$ cat src/rtl/ext_pipe_unit.sv
// ext_pipe_unit: immediate / load-data extender followed by a DEPTH-entry
// result FIFO. Each accepted request is extended combinationally, stored
// together with its error bit, and presented at the FIFO head one cycle later.
//
// Handshake: a transfer happens on a rising edge when valid and ready are both
// high and flush is low. in_ready depends only on occupancy and reset_n and
// never on out_ready, so a full FIFO refuses a push even if it pops in the same
// cycle. out_valid stays high, and out_data/out_err stay stable, until the
// consumer raises out_ready.
module ext_pipe_unit #(
  parameter int DATA_W = 32,
  parameter int IMM_W  = 16,
  parameter int SA_W   = 5,
  parameter int DEPTH  = 2,
  localparam int OFF_W = $clog2(DATA_W / 8),
  localparam int CNT_W = $clog2(DEPTH) + 1
) (
  input  logic              clk,
  input  logic              reset_n,
  input  logic              flush,
  input  logic              in_valid,
  output logic              in_ready,
  input  logic [3:0]        mode,
  input  logic [IMM_W-1:0]  imm,
  input  logic [SA_W-1:0]   sa,
  input  logic [DATA_W-1:0] mem_word,
  input  logic [OFF_W-1:0]  byte_off,
  output logic              out_valid,
  input  logic              out_ready,
  output logic [DATA_W-1:0] out_data,
  output logic              out_err,
  output logic [CNT_W-1:0]  count
);

  localparam int PTR_W = $clog2(DEPTH);

  localparam logic [3:0] M_ZERO = 4'd0;
  localparam logic [3:0] M_ZIMM = 4'd1;
  localparam logic [3:0] M_SIMM = 4'd2;
  localparam logic [3:0] M_HIMM = 4'd3;
  localparam logic [3:0] M_SA   = 4'd4;
  localparam logic [3:0] M_LB   = 4'd5;
  localparam logic [3:0] M_LBU  = 4'd6;
  localparam logic [3:0] M_LH   = 4'd7;
  localparam logic [3:0] M_LHU  = 4'd8;
  localparam logic [3:0] M_LW   = 4'd9;

  logic [DATA_W-1:0] data_mem [DEPTH];
  logic [DEPTH-1:0]  err_mem;
  logic [PTR_W-1:0]  wptr;
  logic [PTR_W-1:0]  rptr;

  logic [DATA_W-1:0] byte_sh;
  logic [DATA_W-1:0] half_sh;
  logic [DATA_W-1:0] ext_data;
  logic              ext_err;
  logic              push;
  logic              pop;

  // Extend the incoming request; the selected lane is shifted down to bit 0.
  always_comb begin
    byte_sh  = mem_word >> (32'(byte_off) * 32'd8);
    half_sh  = mem_word >> ((32'(byte_off) >> 1) * 32'd16);
    ext_data = '0;
    ext_err  = 1'b0;
    case (mode)
      M_ZERO: ext_data = '0;
      M_ZIMM: ext_data = DATA_W'(imm);
      M_SIMM: ext_data = DATA_W'($signed(imm));
      M_HIMM: ext_data = DATA_W'(imm) << (DATA_W - IMM_W);
      M_SA:   ext_data = DATA_W'(sa);
      M_LB:   ext_data = DATA_W'($signed(byte_sh[7:0]));
      M_LBU:  ext_data = DATA_W'(byte_sh[7:0]);
      M_LH, M_LHU: begin
        if (byte_off[0]) begin
          ext_err = 1'b1;
        end else if (mode == M_LH) begin
          ext_data = DATA_W'($signed(half_sh[15:0]));
        end else begin
          ext_data = DATA_W'(half_sh[15:0]);
        end
      end
      M_LW: begin
        if (byte_off != '0) ext_err = 1'b1;
        else                ext_data = mem_word;
      end
      default: ext_err = 1'b1;
    endcase
  end

  // Handshake qualifiers and head presentation (zero when empty).
  always_comb begin
    in_ready  = reset_n & (count < CNT_W'(DEPTH));
    out_valid = (count != '0);
    push      = in_valid & in_ready & ~flush;
    pop       = out_valid & out_ready & ~flush;
    out_data  = out_valid ? data_mem[rptr] : '0;
    out_err   = out_valid ? err_mem[rptr] : 1'b0;
  end

  // Storage array: written only on an accepted push, no reset needed since
  // the head is masked by occupancy.
  always_ff @(posedge clk) begin
    if (push) begin
      data_mem[wptr] <= ext_data;
      err_mem[wptr]  <= ext_err;
    end
  end

  // Pointers and occupancy; reset wins over flush, both empty the FIFO.
  always_ff @(posedge clk) begin
    if (!reset_n || flush) begin
      wptr  <= '0;
      rptr  <= '0;
      count <= '0;
    end else begin
      if (push) wptr <= wptr + PTR_W'(1);
      if (pop)  rptr <= rptr + PTR_W'(1);
      case ({push, pop})
        2'b10:   count <= count + CNT_W'(1);
        2'b01:   count <= count - CNT_W'(1);
        default: count <= count;
      endcase
    end
  end

endmodule

$ cat config.mk
export PLATFORM = asap7
export DESIGN_NAME = ext_pipe_unit
export DESIGN_NICKNAME = d
export VERILOG_FILES = /design/src/rtl/ext_pipe_unit.sv
export SDC_FILE = /design/constraint.sdc
export NUM_CORES = 1
export LEC_CHECK = 0
export ABC_CLOCK_PERIOD_IN_PS = 333
export BUFFER_PORTS_ARGS = -buffer_cell BUFx3_ASAP7_75t_R
export CAP_MARGIN = 15
export CORE_MARGIN = 1.2
export CORE_UTILIZATION = 51
export CORNER = WC
export CTS_CLUSTER_SIZE = 20
export DETAILED_ROUTE_END_ITERATION = 12
export HOLD_SLACK_MARGIN = 15.0
export PLACE_DENSITY = 0.86
export SKIP_CTS_REPAIR_TIMING = 1
export SLEW_MARGIN = 0
export SYNTH_ARGS = -nofsm -noshare
export SYNTH_HDL_FRONTEND = slang
export SYNTH_SLANG_ARGS = --single-unit
$ cat constraint.sdc
# times in ps, capacitances in fF
create_clock -name clk -period 333 [get_ports clk]
set_input_delay 49.95 -clock clk [delete_from_list [all_inputs] [get_ports clk]]
set_output_delay 49.95 -clock clk [all_outputs]
set_load 10 [all_outputs]
Yosys cells after proc, flatten, opt, wreduce, memory -nomap -nowiden --
Memory sizes are Yosys's and may differ from the RTL's. A register that Yosys moved wholly into a read port is not among the register bits. Index checks and enable logic that the tools add are counted. Widths: inputs -> output; s select.
Cells by class: eq/ne operators 11, magnitude comparators 4, reduce and logical (&&, ||, !) cells 9, shift operators 2, bitwise gates (word level) 6, add/subtract/negate cells 4, mux-type cells 19
Operator list (number):
- $pmux 32 s8 | 1
- $mux 32 | 4
- $shr 32x5->16 | 1
- $shr 32x5->8 | 1
- $eq 4x3->1 const B | 4
- $mux 1 | 10
- $eq 4x2->1 const B | 2
- $eq 4x4->1 const B | 2
- $reduce_or 7->1 | 1
- $reduce_bool 2->1 | 3
- $and 1x1->1 | 5
- $eq 4x1->1 const B | 1
- $logic_not 4->1 | 1
- $lt 1x2->1 const B | 2
- $pmux 2 s2 | 1
- $pmux 1 s3 | 1
- $add 1x1->1 const B | 2
- $add 2x1->2 const B | 1
- $bwmux 2 | 1
- $eq 2x1->1 const B | 1
- $eq 2x2->1 const B | 1
- $lt 2x2->1 const B | 1
- $reduce_or 2->1 | 1
- $sub 2x1->2 const B | 1
- other kinds (6) | 6
Storage, ports and cells: register bits 6, logic and storage cells 60, output and inout bits 37, memories kept 1, bits in writable memories 64, input port bits 64
Memory list:
- data_mem | words 2, bits a word 32, rd ports 1, clocked after Yosys merged registers in 1, write ports 1, RTL line 48 | logic [DATA_W-1:0] data_mem [DEPTH];

Depth between registers and ports, before layout --
Gate-level depths: netlist of the first run.
depth in word-level cells 6, mapped depth 8, gate-level depth less buffers 5

Worst setup path after synthesis of the first run --
Ideal clock, no wire load.
kind register to output, from reg count[0], to out out_data[24], path buffers 2, arrival time 354.0 ps, path slack -70.9 ps, data required time 283.0 ps, cell stages (with the launch flop) 5, cell sequence DFFHQNx1 > NAND2x1 > BUFx2 > OA211x2 > BUFx2
On the way: longest elaborated chain between the ends 2
Ends and longest elaborated chain:
- start: declaration | RTL line 32 | output logic [CNT_W-1:0] count
- start signal: assignment | RTL line 120 | 2'b10: count <= count + CNT_W'(1);
- start signal: assignment | RTL line 121 | 2'b01: count <= count - CNT_W'(1);
- start signal: assignment | RTL line 122 | default: count <= count;
- $reduce_bool 2->1 | RTL line 94 | out_valid = (count != '0);
- via out_valid | RTL line 28 | output logic out_valid,
- $mux 32 | RTL line 97 | out_data = out_valid ? data_mem[rptr] : '0;
- end: declaration | RTL line 30 | output logic [DATA_W-1:0] out_data,
The timed path passes the listed nets, and every way through them passes these cells.

==> qor.yml, run 1 <==
cells_and_area:
  drive_above_1_share_pct: 57.8
  nFillCells: 498
  nNetsFinal: 737
  utilization_pct: 71.3
  instances_no_fill: 760
  area_delta_synth_final_pct: 34.5
  n_antenna_cell: 0
worst_setup_path:
  crit_fanout: 22
  rrSetupSlack_ps: -65
  cp.depth: 4
  startpoint_type: "flop"
  r2r_cells: 7
  cp_top_family: "flip-flops"
  critical_path_class: "reg2out"
  path_buf_inv: 2
  slowest_delay_ps: 136
  rr_endpoint: "data_mem[0][1]$_DFFE_PP_"
  crit_path_end: "out_data[23]"
  cp.arrival_ps: 398
  timing.rr.start: "count[1]$_SDFFE_PP0P_"
  cp_slowest_cell: "DFFHQNx3"
  setup.worst_path.end_class: "primary output"
  crit_required_ps: 283
  crit_chain: "BUFx12f, NAND2x1, OA211x2, BUFx4f"
synthesis:
  yosysSeqAreaShare_pct: 31.1
  yosys_most_used_dff: "DFFHQNx1"
  syn_inst: 518
  synth.distinct_cells: 35
  synth-async-reset-ratio_pct: 0
  syn-cell-area_sq_um: 66.6
  ys_ff_latch: 71
  synth_area_per_cell_sq_um: 0.128
  synth_nets: 582
  synth_warnings: 1
grt:
  use_m2_pct: 20.0
  grt_pass1_wl_um: 2420
  top_usage_layer: "M3"
  grt_pass1_vias: 5047
  grt_use_total_pct: 9.71
  m3_usage_pct: 20.7
  use_m4_pct: 3.08
  grt_max_degree: 25
  grt_overflow: 0
cts:
  clk_latency_ps: 93
  htreeDepth: 3
  cts_sinks: 71
  numCtsBuffers: 9
  clk_path_buf_depth: 2
  clkSlewWorstSetupHoldPaths_ps: 35
  cts_tree: "built"
  cts-root-buf: "BUFx4"
timing:
  relSlewSlack_pct: 67.5
  fmax_mhz: 2230
  finalCriticalPeriod_ps: 448
  fin_crit_sh_pct: 134
  slew_viol_final: 0
  hold_slack_ps: 16.3
  setup_viol: 103
  hold_viol: 0
  worst_pin_slew_ps: 104
  clock_skew_ps: 7.50
  rsz0062_at_grt: "true"
  setup_slack_ps: -115
placed_design:
  dp_hpwl_um: 1230
  port_buffers: 100
  place_inst: 682
  post-place-ws_ps: -44.3
  gp_congestion: 0.589
hold_path:
  min_path_cells: 4
  hold_path_class: "in2reg"
die:
  die_y_um: 13.8
  row_count: 41
  die_w_um: 13.8
  dieArea_sq_um: 191
  coreArea_sq_um: 126
  initial_core_util_pct: 53.0
  ios: 101
routing:
  ant_nets: 0
  routed_via_density: 7.60
  num_vias: 5777
  m2Wirelength_um: 550
  routed_wl_um: 1780
  routedWlPerCell_um: 2.34
  drcViolationCount: 0
  drt_iter0_markers: 160
  wl_m3_um: 942
  m4WireLength_um: 218
  drtPass1Iterations: 4
power:
  max-vdd-ir-drop_uv: 2840
  power.density_nw_per_um2: 7330
  finalPower_uw: 656
  p_leak_nw: 1340
job:
  max_cap_violations: 0
status:
  status: "complete, but fails checks"
  violations: "negative setup slack"
[sequential cells by signal (all words and copies together), names as in the netlist, named ones only]
name	flops
rptr	1
wptr	1
count	2
err_mem	2
data_mem	64
[per-layer routing]
| metal | vias up | part of all wire (%) |
|---|---|---|
| M7 | - | 0 |
| M6 | 0 | 0 |
| M5 | 2 | 3.9 |
| M4 | 91 | 12 |
| M3 | 497 | 53 |
| M2 | 3046 | 31 |
| M1 | 2141 | - |
[worst min-delay path by stage]
stage / to / start / slack, ps
after floorplan: data_mem[1][21]$_DFFE_PP_ / mem_word[21] / 67
after global routing: data_mem[1][20]$_DFFE_PP_ / imm[4] / 14
after detailed placement: data_mem[1][20]$_DFFE_PP_ / data_mem[1][20]$_DFFE_PP_ / 77
after global placement: data_mem[1][18]$_DFFE_PP_ / data_mem[1][18]$_DFFE_PP_ / 77
after CTS: data_mem[1][24]$_DFFE_PP_ / mem_word[24] / -8
final: data_mem[1][20]$_DFFE_PP_ / imm[4] / 16
[power breakdown]
group	leakage (nW)	switching (mW)	internal, mW
logic	1090	0.0963	0.117
clock network	23.7	0.0726	0.0500
registers	226	0.0420	0.277
[worst reg2reg max path, delay by kind of cell, from the launching register on]
family | cells | stage delay (ps)
flops | 1 | 104
compound gates | 1 | 21
simple gates | 2 | 98
buf+inv | 4 | 152
[kinds of logic after synthesis]
group	count (synthesis)	share of synthesized area (%)
flip-flops	71	31.1
AO/OA/AOI/OAI	196	37.7
buffers and inverters	122	13.2
AND/OR/NAND/NOR	127	17.5
XOR/XNOR	2	0.482
[stage by stage]
| step | setup TNS, ps | area [sq um] |
|---|---|---|
| 6_report | -6714 | 89.5 |
| 5_1_grt | -7673 | 89.5 |
| 4_1_cts | -4433 | 78.8 |
| 3_5_place_dp | -1652 | 77.3 |
| 3_3_place_gp | -1366 | 77.3 |
| 2_1_floorplan | -252 | 68.6 |
[cells in the mapped netlist (2+ instances only)]
cell | number | area share (%)
AND2x2 | 22 | 2.9
AND3x1 | 6 | 0.79
AND4x1 | 4 | 0.61
AO211x2 | 6 | 2.1
AO21x1 | 19 | 2.5
AO222x2 | 2 | 0.53
AO32x1 | 14 | 2.5
AOI211x1 | 10 | 2.6
AOI21x1 | 4 | 0.70
AOI22x1 | 57 | 12
BUFx12f | 2 | 0.79
BUFx2 | 59 | 6.5
BUFx3 | 9 | 1.2
BUFx6f | 8 | 1.8
DFFHQNx1 | 71 | 31
INVx1 | 40 | 2.6
INVx2 | 3 | 0.26
NAND2x1 | 59 | 7.8
NOR2x1 | 16 | 2.1
OA211x2 | 52 | 9.1
OA21x2 | 28 | 4.3
OAI21x1 | 2 | 0.35
OR3x1 | 11 | 1.4
OR4x1 | 3 | 0.46
[cells in the final DEF, fill, tap and decap left out, drive strengths merged, types with 2 or more instances in the layout]
cell type / netlist / routed
AND2: 22 / 22
AND3: 6 / 6
AND4: 5 / 5
AO21: 19 / 19
AO211: 6 / 6
AO222: 2 / 2
AO32: 14 / 14
AOI21: 4 / 4
AOI211: 10 / 10
AOI22: 57 / 57
BUF: 78 / 233
DFFHQN: 71 / 71
INV: 44 / 49
NAND2: 60 / 60
NOR2: 17 / 17
OA21: 28 / 28
OA211: 52 / 52
OAI21: 2 / 2
OR3: 11 / 11
OR4: 3 / 3
[final cells by class]
class | instances | area (sq um) | share of cell area [%]
clock buffers | 11 | 1.11 | 1.24
well taps | 82 | 2.39 | 2.67
multi-input cells | 325 | 38.8 | 43.3
clock inverters | 5 | 0.394 | 0.440
inverters | 44 | 2.03 | 2.26
repair buffers | 222 | 24.1 | 26.9
flip-flops and latches | 71 | 20.7 | 23.2
Power figures use the tool's default switching activity.
==> run 2, diff against run 1 <==
- ABC_CLOCK_PERIOD_IN_PS: 333 -> 460
- CORE_UTILIZATION: 51 -> 57
- PLACE_DENSITY: 0.86 -> 0.91
- clock period: 333 -> 460 ps (I/O delays scaled with it)
==> run 2 against run 1 <==
The flow still finishes with violations (negative setup slack). Total power is 27% lower. Wire length decreased by 14%. Clock skew shrank 2.6 ps. Sequential cell count unchanged. Core utilization fell by 2.1 points. Worst setup slack better by 86 ps. Sequential share of layout area grew 3.3 points. Non-clock buffer count down 80. Largest power group unchanged. Sequential power decreased by 29%. Largest cell class unchanged. Global-route usage up 0.38 points.
==> qor.yml, run 2 (same netlist as run 1, synthesis figures left out) <==
die:
  initial_core_util_pct: 58.8  # +5.8 points
  row_count: 39  # -4.9%
  die_y_um: 13.2  # -4.5%
  ios: 101  # unchanged
  die_w_um: 13.2  # -4.5%
  dieArea_sq_um: 174  # -8.7%
  coreArea_sq_um: 113  # -9.9%
timing:
  hold_viol: 0  # unchanged
  fmax_mhz: 2050
  slew_viol_final: 0  # unchanged
  clock_skew_ps: 4.91  # -2.59 ps
  setup_viol: 21  # -80%
  fin_crit_sh_pct: 106
  rsz0062_at_grt: "true"
  relSlewSlack_pct: 41.3  # -26 points
  final.setup.tns_ps: -371  # +6343 ps
  hold_slack_ps: 16.4  # +0.0291 ps
  worst_pin_slew_ps: 188  # +83.7 ps
  finalCriticalPeriod_ps: 489
  setup_slack_ps: -28.6  # +86.1 ps
grt:
  grt_pass1_wl_um: 2330  # -3.7%
  grt_overflow: 0  # unchanged
  grt_pass1_vias: 4866  # -3.6%
  grt_max_degree: 65  # +160%
  grt_use_total_pct: 10.1  # +0.38 points
power:
  finalPower_uw: 476  # -27%
  power.internal_uw: 331  # -26%
  swShare_pct: 30.4  # -1.8 points
  seqPwrFrac_pct: 47.6  # -1.0 points
  p_leak_nw: 1070  # -21%
  power.density_nw_per_um2: 6080  # -17%
  p_clk_share_pct: 23.6  # +4.9 points
  pwr-share-comb_pct: 28.7  # -4.0 points
  max-vdd-ir-drop_uv: 3240  # +14%
  p_switching_uw: 145  # -31%
worst_setup_path:
  crit_fanout: 64  # +190%
  cp.arrival_ps: 420  # +22 ps
  timing.rr.start: "count[1]$_SDFFE_PP0P_"
  crit_required_ps: 391  # +108 ps
  setup.worst_path.end_class: "primary output"
  critical_path_class: "reg2out"
  startpoint_type: "flop"
routing:
  drt_iter0_markers: 179  # +12%
  drcViolationCount: 0  # unchanged
  num_vias: 5240  # -9.3%
  routedWlPerCell_um: 2.26  # -3.6%
  routed_wl_um: 1530  # -14%
  routed_via_density: 7.75  # +2.0%
  ant_nets: 0  # unchanged
  drtPass1Iterations: 4  # unchanged
cts:
  clk_latency_ps: 91  # -3 ps
  cts_sinks: 71  # unchanged
  cts-root-buf: "BUFx4"
  clkSlewWorstSetupHoldPaths_ps: 38  # +2 ps
  cts_tree: "built"
  htreeDepth: 3  # unchanged
  clk_path_buf_depth: 2  # unchanged
  numCtsBuffers: 9  # unchanged
placed_design:
  place_inst: 632  # -7.3%
  dpl_cell_area_sq_um: 72.2  # -6.5%
  post-place-ws_ps: 37.2  # +81.4 ps
  gp_congestion: 0.593  # +0.73%
  dp_hpwl_um: 1120  # -9.4%
  port_buffers: 100  # unchanged
status:
  status: "complete, but fails checks"
  violations: "negative setup slack"
cells_and_area:
  top_register: "data_mem"
  largest_register_ffs: 64  # unchanged
  reg_top3: "data_mem x64, count x2, err_mem x2"
  nNetsFinal: 657  # -11%
  utilization_pct: 69.2  # -2.1 points
  final_cell_mix: "DFFHQNx1, BUFx3, NAND2x1"
  stdcell_area_sq_um: 78.3  # -12%
  drive_above_1_share_pct: 47.3  # -10 points
  area_delta_synth_final_pct: 17.7
  n_antenna_cell: 0  # unchanged
  instances_no_fill: 676  # -11%
hold_path:
  hold_path_class: "in2reg"
  min_from: "imm[4]"
job:
  max_cap_violations: 0  # unchanged
==> run 2: cell count changes in the layout (fill, tap and decap cells not counted), moves of 5 or more <==
| cell | delta |
|---|---|
| BUFx6f | -20 |
| NAND2x2 | -19 |
| BUFx2 | -35 |
| NOR2x1 | +5 |
| NOR2x2 | -5 |
| BUFx12f | -14 |
| NAND2x1 | +19 |
| BUFx3 | -11 |
==> run 2: final cells by class <==
cell class              count  area (sq um)
multi-input cells         325          37.1
repair buffers            142          14.2
flip-flops and latches     71          20.7
inverters                  44          2.00
well taps                  78          2.27
clock inverters             3         0.248
fillers                   523          34.8
clock buffers              13          1.75
==> run 2: final timing paths <==
check                              end  slack [ps]  depth (start not counted)
max reg2reg   data_mem[1][1]$_DFFE_PP_          22                          6
min          data_mem[1][20]$_DFFE_PP_          16                          3
max                       out_data[23]         -29                          3
min reg2reg  data_mem[1][29]$_DFFE_PP_          77                          1
==> run 2: power groups by stage <==
stage / clock [mW] / sequential, mW / combinational [mW]
floorplan: 0 / 0.229 / 0.107
global placement: 0 / 0.231 / 0.126
detailed placement: 0 / 0.232 / 0.128
CTS: 0.112 / 0.227 / 0.129
global route: 0.116 / 0.229 / 0.143
finish: 0.113 / 0.227 / 0.137
==> run 2: layer usage <==
metal,vias to the layer above,routed length [um],track usage [%]
M2,2746,477,21.1
M1,1981,-,-
M5,0,59,3.83
M3,440,797,21.0
M6,0,0,0
M7,-,0,0
M4,73,194,3.16
==> run 2: worst max-delay path, cell delays in order (launching register included) <==
cell and delay, ps:
DFFHQNx3 116, BUFx16f 49, OA211x2 83, BUFx6f 38
==> run 3, diff against run 2 <==
- CORE_UTILIZATION: 57 -> 40
- PLACE_DENSITY: 0.91 -> 0.7
- REMOVE_ABC_BUFFERS: unset -> 1
==> run 3 against run 2 <==
The flow now finishes without violations. Clock power shrank 9.7%. Critical path depth grew 1. Worst hold slack gained 2.7 ps. Global-route usage shrank 1.8 points. Sequential power is essentially flat. Count of clock-buffer cells in the layout shrank 2. Via count shrank 1.4%.
==> qor.yml, run 3 (same netlist as run 1, synthesis figures left out) <==
worst_setup_path:
  crit_fanout: 24  # -63%
  crit_required_ps: 391  # about the same
  critical_path_class: "reg2out"
  setup.worst_path.end_class: "primary output"
  startpoint_type: "flop"
  cp.arrival_ps: 390  # -29 ps
power:
  seqPwrFrac_pct: 48.8  # +1.2 points
  p_leak_nw: 1040  # -2.6%
  power.density_nw_per_um2: 5910  # -2.9%
  swShare_pct: 30.4  # +0.042 points
  max-vdd-ir-drop_uv: 1810  # -44%
  pwr-share-comb_pct: 29.1  # +0.4 points
  p_clk_share_pct: 22.1  # -1.5 points
  p_switching_uw: 141  # -2.6%
  power.internal_uw: 321  # -2.8%
die:
  row_count: 47  # +21%
  ios: 101  # unchanged
  dieArea_sq_um: 234  # +34%
  initial_core_util_pct: 40.8  # -18 points
  die_w_um: 15.3  # +16%
  die_y_um: 15.3  # +16%
  coreArea_sq_um: 163  # +44%
placed_design:
  place_inst: 653  # +3.3%
  gp_congestion: 0.556  # -6.3%
  port_buffers: 100  # unchanged
  dp_hpwl_um: 1210  # +8.0%
timing:
  fmax_mhz: 2180  # +6.4%
  rsz0062_at_grt: "true"
  worst_pin_slew_ps: 176  # -11.9 ps
  hold_viol: 0  # unchanged
  clock_skew_ps: 6.07  # +1.16 ps
  slew_viol_final: 0  # unchanged
  setup_viol: 0  # -100%
  relSlewSlack_pct: 45.1  # +3.7 points
  final.setup.tns_ps: 0  # +371 ps
  fin_crit_sh_pct: 99.8  # -6.4 points
  finalCriticalPeriod_ps: 459  # -29.4 ps
routing:
  drtPass1Iterations: 6  # +2
  drt_iter0_markers: 142  # -21%
  routed_wl_um: 1600  # +4.5%
  routed_via_density: 7.38  # -4.7%
  num_vias: 5169  # -1.4%
  drcViolationCount: 0  # unchanged
  ant_nets: 0  # unchanged
  routedWlPerCell_um: 2.28  # +0.93%
grt:
  grt_overflow: 0  # unchanged
  grt_max_degree: 41  # -37%
  grt_pass1_vias: 4730  # -2.8%
  grt_use_total_pct: 8.26  # -1.8 points
  grt_pass1_wl_um: 2440  # +4.4%
cts:
  numCtsBuffers: 9  # unchanged
  clkSlewWorstSetupHoldPaths_ps: 35  # -2 ps
  cts-root-buf: "BUFx4"
  htreeDepth: 3  # unchanged
  clk_path_buf_depth: 2  # unchanged
  cts_tree: "built"
  clk_latency_ps: 93  # +2 ps
  cts_sinks: 71  # unchanged
cells_and_area:
  area_delta_synth_final_pct: 17.9
  final_cell_mix: "BUFx3, DFFHQNx1, NAND2x1"
  reg_top3: "data_mem x64, count x2, err_mem x2"
  nFillCells: 830  # +59%
  nNetsFinal: 666  # +1.4%
  drive_above_1_share_pct: 47.9  # +0.53 points
  top_register: "data_mem"
  largest_register_ffs: 64  # unchanged
  final_common_cell: "BUFx3"
  instances_no_fill: 700  # +3.6%
  n_antenna_cell: 0  # unchanged
status:
  status: "complete, no violations"
hold_path:
  hold_path_class: "in2reg"
job:
  max_cap_violations: 0  # unchanged
## run 3: cell types whose count changed in the layout (fill, tap and decap cells not counted), sizes merged
cell	change
BUF	+7
INV	+1
## run 3: area by class of cell
cell class,count,area [sq um],area share [%]
clock inverter,4,0.321,0.409
timing repair buffer,151,14.1,18.0
inverter,44,2.00,2.55
sequential,71,20.7,26.4
multi-input combinational,325,37.1,47.2
clock buffer,11,1.47,1.88
tap,94,2.74,3.49
## run 3: layer usage
layer	GRT usage (%)	vias up	routed length, um
M2	19.0	2737	578
M6	0	0	0
M7	0	-	0
M5	1.92	0	47
M1	-	1998	-
M4	3.58	50	216
M3	15.8	384	754
## run 3: critical path: stages, from the launching register on
cell and delay [ps]:
DFFHQNx3 122, BUFx6f 53, NAND2x1 24, OA211x2 43, BUFx3 48
## run 3: per-stage QoR
stage / hold WS, ps / total power, mW / util, % / setup slack, ps / instance area (sq um)
3_3_place_gp: 77.0 / 0.359 / 44.7 / 36.2 / 72.9
3_5_place_dp: 77.5 / 0.361 / 44.7 / 33.0 / 72.9
2_1_floorplan: 75.2 / 0.329 / - / -199 / 59.8
4_1_cts: 11.5 / 0.459 / 45.8 / -57.2 / 74.7
5_1_grt: 15.6 / 0.478 / 48.1 / -12.8 / 78.5
6_report: 19.1 / 0.464 / 48.1 / 0.802 / 78.5
## run 3: path summary, 6_finish.rpt
kind                                                start                   endpoint  slack, ps  cells after the start
worst min-delay path                              imm[10]  data_mem[1][26]$_DFFE_PP_         19                      3
worst max-delay path                                 flop                out_data[4]        0.8                      4
worst max register to register      count[1]$_SDFFE_PP0P_  data_mem[1][13]$_DFFE_PP_         46                      6
worst min register to register  data_mem[1][25]$_DFFE_PP_  data_mem[1][25]$_DFFE_PP_         77                      1
## run 3: power by group through the flow
stage	Combinational [mW]	Sequential, mW	Clock, mW
after global routing	0.142	0.228	0.108
after floorplan	0.0991	0.230	0
after CTS	0.129	0.227	0.104
after global placement	0.127	0.231	0
after detailed placement	0.129	0.232	0
final	0.135	0.226	0.102
